File: src/rtl/mips_pkg.sv
// mips_pkg: shared widths and register-file types for the MIPS datapath.
package mips_pkg;
    localparam int DATA_W   = 32;
    localparam int ADDR_W   = 5;
    localparam int NUM_REGS = 2 ** ADDR_W;
    typedef logic [DATA_W-1:0] word_t;
    typedef logic [ADDR_W-1:0] reg_addr_t;
    localparam reg_addr_t REG_ZERO = '0;
endpackage

File: src/rtl/reg_file_rd_port.sv
// reg_file_rd_port: one asynchronous read port with $zero masking.
// With REG_FILE_BYPASS_EN defined, a same-cycle write to the read address is forwarded.
module reg_file_rd_port
    import mips_pkg::*;
(
    input  reg_addr_t addr_i,
    input  word_t     rdata_i,
`ifdef REG_FILE_BYPASS_EN
    input  logic      we_i,
    input  reg_addr_t waddr_i,
    input  word_t     wdata_i,
`endif
    output word_t     rd_o
);
`ifdef REG_FILE_BYPASS_EN
    logic hit;
    assign hit  = we_i && (waddr_i != REG_ZERO) && (waddr_i == addr_i);
    assign rd_o = (addr_i == REG_ZERO) ? '0 : hit ? wdata_i : rdata_i;
`else
    assign rd_o = (addr_i == REG_ZERO) ? '0 : rdata_i;
`endif
endmodule

File: src/rtl/reg_file.sv
// reg_file: MIPS 3-port register file, two async reads and one sync write; $zero reads 0.
// Optional write-through forwarding is enabled by defining REG_FILE_BYPASS_EN.
module reg_file
    import mips_pkg::*;
(
    input  logic      clk_i,
    input  logic      rst_n_i,
    input  reg_addr_t addr1_i,
    input  reg_addr_t addr2_i,
    input  reg_addr_t addr3_i,
    input  logic      we3_en_i,
    input  word_t     wd3_i,
    output word_t     rd1_o,
    output word_t     rd2_o
);
    word_t regs_q [NUM_REGS];
    word_t regs_d [NUM_REGS];

    always_comb begin
        regs_d = regs_q;
        if (we3_en_i && addr3_i != REG_ZERO) regs_d[addr3_i] = wd3_i;
    end

    always_ff @(posedge clk_i or negedge rst_n_i) begin
        if (!rst_n_i) regs_q <= '{default: '0};
        else          regs_q <= regs_d;
    end

    reg_file_rd_port u_rd1 (
        .addr_i  (addr1_i),
        .rdata_i (regs_q[addr1_i]),
`ifdef REG_FILE_BYPASS_EN
        .we_i    (we3_en_i),
        .waddr_i (addr3_i),
        .wdata_i (wd3_i),
`endif
        .rd_o    (rd1_o)
    );

    reg_file_rd_port u_rd2 (
        .addr_i  (addr2_i),
        .rdata_i (regs_q[addr2_i]),
`ifdef REG_FILE_BYPASS_EN
        .we_i    (we3_en_i),
        .waddr_i (addr3_i),
        .wdata_i (wd3_i),
`endif
        .rd_o    (rd2_o)
    );
endmodule

File: config.mk
export PLATFORM = asap7
export DESIGN_NAME = reg_file
export DESIGN_NICKNAME = d
export VERILOG_FILES = /design/src/rtl/mips_pkg.sv /design/src/rtl/reg_file_rd_port.sv /design/src/rtl/reg_file.sv
export SDC_FILE = /design/constraint.sdc
export NUM_CORES = 2
export LEC_CHECK = 0
export BUFFER_PORTS_ARGS = -buffer_cell BUFx3_ASAP7_75t_R
export CORE_MARGIN = 0.5
export CORE_UTILIZATION = 64
export CORNER = WC
export CTS_CLUSTER_SIZE = 16
export DETAILED_ROUTE_END_ITERATION = 10
export PLACE_DENSITY_LB_ADDON = 0.15
export SYNTH_ARGS = -nofsm -noshare
export SYNTH_HDL_FRONTEND = slang
export SYNTH_SLANG_ARGS = --single-unit
File: constraint.sdc
# times in ps, capacitances in fF
create_clock -name clk_i -period 376 [get_ports clk_i]
set_input_delay 18.8 -clock clk_i [delete_from_list [all_inputs] [get_ports clk_i]]
set_output_delay 18.8 -clock clk_i [all_outputs]
set_load 5 [all_outputs]
Yosys cells after proc, flatten, opt, wreduce, memory -nomap -nowiden
Index checks and enable logic that the tools add are counted.
{"block": "classes", "order_cmp": 4, "mux": 11, "bitwise_logic": 3, "reduce_logical": 5}
{"operator": "1024-bit bitwise mux", "count": 1}
{"operator": "32-bit binary-select mux with 5-bit select", "count": 2}
{"operator": "32-bit two-way mux", "count": 7}
{"operator": "32-bit demux with 5-bit select", "count": 1}
{"operator": "6-bit >= comparator, second input constant", "count": 3}
{"operator": "5-bit inverter with 6-bit output", "count": 3}
{"operator": "5-bit zero test", "count": 2}
{"operator": "6-bit by 1-bit < comparator with 1-bit output, second input constant", "count": 1}
{"operator": "5-bit nonzero test", "count": 1}
{"operator": "1-bit logical AND", "count": 2}
{"block": "totals", "regBits": 1024, "in_bits": 50}

Depth between registers and ports, before layout
{"block": "logic_depth", "ltp_word": 6, "ltp_mapped": 9, "depth_no_buf": 5}

Hierarchy
A second synthesis with hierarchy kept.
{"block": "unflattened", "hier_cells": 6961, "area_unflattened_um2": 931.225}
{"mod": "reg_file", "n_inst": 1, "cells_per_inst": 6889, "area_each_um2": 920.989, "seq_area_each_um2": 376.047}
{"mod": "reg_file_rd_port", "n_inst": 2, "cells_per_inst": 36, "area_each_um2": 5.118, "seq_area_each_um2": 0.000}

Least setup slack after synthesis
No wires, ideal clock.
{"block": "synth_path", "path_kind": "input to output", "startpoint": "input port addr1_i[1]", "endpoint": "output port rd1_o[10]", "t_arrival_ps": 337.7, "required_time_ps": 357.2, "path_slack_ps": 19.5, "stages": 8, "cell_sequence": "BUFx6f BUFx12f BUFx6f BUFx3 OA211x2 OA33x2 AND3x1 AO21x1"}
{"block": "synth_between", "elab_chain_cells": 5, "word_cells_on_any_way": 6, "cone_classes": "mux (4); bitwise (1); reduce/logical (1)"}
{"element": "from (decl)", "line_no": "reg_file.sv:8", "source": "input reg_addr_t addr1_i,"}
{"element": "5-bit inverter with 6-bit output (implied by the code)", "line_no": "reg_file.sv:31", "source": ".rdata_i (regs_q[addr1_i]),"}
{"element": "32-bit binary-select mux with 5-bit select", "line_no": "reg_file.sv:31"}
{"element": "32-bit two-way mux (implied by the code) (2 in a row)", "line_no": "reg_file.sv:31"}
{"element": "32-bit two-way mux (*)", "line_no": "reg_file_rd_port.sv:20", "source": "assign rd_o = (addr_i == REG_ZERO) ? '0 : rdata_i;"}
{"element": "to (decl)", "line_no": "reg_file.sv:13", "source": "output word_t rd1_o,"}
Every way passes the cells marked *; elsewhere a longest branch is shown, timed or not. The select of a mux whose other input is x is not followed.

Worst setup path after layout
{"block": "layout_path", "startpoint": "register regs_q[243] (netlist name)", "endpoint": "output port rd1_o[19]"}
{"block": "layout_between", "elab_chain_cells": 4}
{"element": "from (decl)", "line_no": "reg_file.sv:16", "source": "word_t regs_q [NUM_REGS];"}
{"element": "from (signal assigned)", "line_no": "reg_file.sv:26", "source": "else regs_q <= regs_d;"}
{"element": "32-bit binary-select mux with 5-bit select", "line_no": "reg_file.sv:31"}
{"element": "32-bit two-way mux (implied by the code) (2 in a row)", "line_no": "reg_file.sv:31"}
{"element": "32-bit two-way mux", "line_no": "reg_file_rd_port.sv:20"}
Every way passes these cells. The select of a mux whose other input is x is not followed.

==> parameters.txt <==
Parameter                              Value

Die
  I/O Pins    114
  Floorplan core area    0.001415 mm2
  Full die area    0.001502 mm2
  Horizontal die dimension    38.76 um
  Vertical die dimension    38.76 um
  Rows    139
  Initial cell density of the core    0.6450

Global route
  Largest net degree at the start of global routing    67
  First-pass GRT wire length    40.10 mm
  GR Overflow Total    0
  Via count of the first global-routing pass    65.32k
  Total global-route track usage    0.2209

Worst setup path
  R2r worst-path depth    5
  Worst setup path startpoint    regs_q[243]
  Flop2flop setup slack    94 ps
  Capturing instance or port of the critical path    rd1_o[19]
  Cell with the largest stage delay on the worst path    DFFASRHQNx1_ASAP7_75t_R
  Number of buffers and inverters on the critical path    3
  Kind of start point of the critical path    flop
  Top cell family by delay on the critical path    compound AO/OA/AOI/OAI gates
  Reg-to-reg startpoint    regs_q[217]
  Worst-path cell chain    INVx1 > BUFx2 > OA211x2 > OA21x2 > OR4x1 > OA21x2 > BUFx6f
  Most used cell along the critical path    OA21x2_ASAP7_75t_R
  Maximum fanout encountered on the critical timing path    2
  Data required time of the critical path    357 ps
  Count of cell instances traversed by the critical path    7
  Crit. End Element    primary output
  Startpoint-to-endpoint class of the critical path    reg2out
  Critical Path Max Stage Delay    92 ps
  Arrival time worst endpoint    538 ps
  Reg2Reg Capture Point    regs_q[217]

Synth
  Yosys Warn Count    1
  Combinational family with the most area after synthesis    compound AO/OA/AOI/OAI gates
  Syn Inst Count    7,023
  Post-synth design cell area    912.4 um2
  Synth top area share    0.4121
  Main synth FF type    DFFASRHQNx1_ASAP7_75t_R
  Sequential element share of the synthesized area    0.4121
  Cell taking the most area after synthesis    DFFASRHQNx1_ASAP7_75t_R
  Largest cells by area after synthesis    DFFASRHQNx1_ASAP7_75t_R, AO21x1_ASAP7_75t_R, NOR2x1_ASAP7_75t_R
  Synthesized area per cell    0.1299 um2
  Compound-gate portion of the synthesized area    0.2719
  Share of synthesized cell area in full adder, half adder and majority cells    0
  Count of distinct cell types in the synthesized netlist    29
  Proportion of synthesized flip-flops having asynchronous set or reset    1.000
  Xor and xnor area share after synthesis    0
  Post-synthesis register bit count    992
  Basic-gate share of the synthesized area counting and, or, nand and nor cells    0.2257

Layout
  Proportion of layout cells with a drive suffix above 1    0.2818
  Top register by number of flip-flops    regs_q
  Post-layout net count    8,644
  Area growth from synthesis to layout    15.04%
  Total of fill cells in the finished design    7,251
  Final Util    0.7420
  Number of flip-flops under the largest register name    992
  Biggest regs    regs_q x992
  Inserted Diodes    0

Timing
  Final count of hold timing violations    0
  Relative slew slack    0.2686
  Unrepaired setup endpoints after global routing    true
  Endpoints failing setup    64
  Period minus WS final    557.0 ps
  F_max    1.795 GHz
  Share of the clock period used by the worst path after layout    1.481
  Setup slack after layout    -181.0 ps
  Transition time at the pin with the least slew margin    234.0 ps
  Max-slew violation total from the final report    0
  Post-Route Skew    0 ps

Route
  Final WL    28.12 mm
  Wire length per cell    3.144 um
  Top layer in use    M7
  DRT Pass-1 Iters    6
  Number of nets with antenna violations after routing    0
  Routed via count    76.42k
  Sum of M4 wire segment lengths after detailed routing    6.272 mm
  M2 WL    7.002 mm
  Initial detailed-routing violation count    2,727
  M3 layer wire length in the routed design    13.65 mm
  Remaining design rule violation count    0
  Vias/cell    8.543

Clocking
  Clock Path Buffers    3
  Sink Count    992
  Worst-Skew Late Latency    151 ps
  Clock tree from TritonCTS    done
  Number of buffers added by the clock tree synthesis step    71
  CTS H-Tree Depth    3
  Clock transition at the registers of the reported paths    23 ps
  Root Buffer    BUFx8_ASAP7_75t_R

Job
  # Max-Cap Violations    0

Power and ir drop
  Leakage    9.791 uW
  PD cells    8083 mW/mm2
  Worst ir drop on vdd    6541 uV
  Total design power    8484 uW

Placed design
  Total half-perimeter wirelength after legalization and detailed placement    18.85 mm
  RePlAce Congestion    0.6339
  Port Buffer Count    113

Outcome
  Outcome    finished with violations
  Violated checks    negative setup slack

Hold path
  Min-delay worst type    in2reg
-- metrics by stage --
| stage | instance area (um2) | worst slack [ps] | instances | hold WS, ps | setup TNS (ps) |
|---|---|---|---|---|---|
| floorplan | 955.8 | 19.53 | 8014 | -9.448 | 0 |
| global placement | 1010 | -79.96 | 8695 | 36.00 | -4021 |
| detailed placement | 1010 | -80.53 | 8695 | 37.62 | -4253 |
| CTS | 1047 | -190.2 | 8910 | 0.6530 | -10654 |
| global route | 1050 | -199.9 | 8946 | 2.637 | -11372 |
| finish | 1050 | -181.0 | 8946 | 8.821 | -10276 |
-- how the worst min path moves through the flow --
stage,startpoint,end,slack (ps),depth (start not counted)
2_1_floorplan,rst_n_i,regs_q[0],-9,0
3_3_place_gp,rst_n_i,regs_q[634],36,1
3_5_place_dp,rst_n_i,regs_q[634],38,1
4_1_cts,wd3_i[23],regs_q[791],0.7,4
5_1_grt,wd3_i[12],regs_q[620],3,4
6_report,wd3_i[12],regs_q[556],9,4
-- layer usage --
metal | vias up | global-route usage
M1 | 25900 | -
M2 | 40946 | 0.4955
M3 | 8680 | 0.4509
M4 | 840 | 0.08990
M5 | 54 | 0.05231
M6 | 4 | 0.002504
M7 | - | 0.001000
-- kinds of logic after synthesis --
family | Yosys count
DFF | 992
AOI/OAI and AO/OA | 2354
other | 1
buffers and inverters | 1332
and+or+nand+nor | 2344
-- timing repair --
action / 4_1_cts / 5_1_grt
cloned: 0 / 0
hold buffers: 77 / 0
setup endpoints to repair: 64 / 64
setup buffers: 61 / 36
endpoints found under the hold margin: 1695 / 0
pin swaps: 196 / 85
-- worst register-to-register path, stage by stage (launching register included) --
cell	delay [ps]
DFFASRHQNx1_ASAP7_75t_R	108
BUFx2_ASAP7_75t_R	43
BUFx2_ASAP7_75t_R	29
BUFx2_ASAP7_75t_R	29
NOR2x1_ASAP7_75t_R	17
AO21x1_ASAP7_75t_R	29
-- cells in the mapped netlist, types with 11 or more instances --
library cell and number:
OR3x1_ASAP7_75t_R 178, AO21x1_ASAP7_75t_R 1203, OA211x2_ASAP7_75t_R 738, AOI221x1_ASAP7_75t_R 40, OR4x1_ASAP7_75t_R 52, AND2x2_ASAP7_75t_R 125
OA31x2_ASAP7_75t_R 28, BUFx4f_ASAP7_75t_R 14, NAND2x1_ASAP7_75t_R 783, NOR2x1_ASAP7_75t_R 998, AND3x1_ASAP7_75t_R 200, BUFx2_ASAP7_75t_R 569
BUFx3_ASAP7_75t_R 117, OA21x2_ASAP7_75t_R 185, AO221x1_ASAP7_75t_R 116, OA33x2_ASAP7_75t_R 22, BUFx6f_ASAP7_75t_R 11, DFFASRHQNx1_ASAP7_75t_R 992
INVx1_ASAP7_75t_R 619
-- placed cells by master, fill, tap and decap left out, drive strengths merged, types with 4 or more instances in the layout --
cell type / count
AND2: 125
AND3: 200
AND4: 6
AO21: 1203
AO221: 116
AO31: 4
AOI22: 6
AOI221: 40
BUF: 1293
DFFASRHQN: 992
INV: 622
NAND2: 783
NOR2: 998
OA21: 185
OA211: 738
OA22: 8
OA31: 28
OA33: 22
OR3: 178
OR4: 52
TIEHI: 992
-- power by group --
group / internal [uW] / leakage (uW) / switching [uW] / total (uW)
logic: 1680 / 6.76 / 1340 / 3030
clock network: 995 / 0.499 / 885 / 1880
registers: 3030 / 2.53 / 547 / 3580
total: 5700 / 9.79 / 2770 / 8480
-- final cells by class --
cell class                 instances  area (um2)  area share
tap                              348       10.15    0.009668
clock inverter                     3      0.6707   0.0006390
timing repair buffer            1219       115.4      0.1099
inverter                         620       27.50     0.02620
multi-input combinational       4698       454.0      0.4326
sequential                       992       376.0      0.3583
clock buffer                      74       22.42     0.02136
tie                              992       43.39     0.04134
Note: power is estimated with default switching activity, not from simulation.
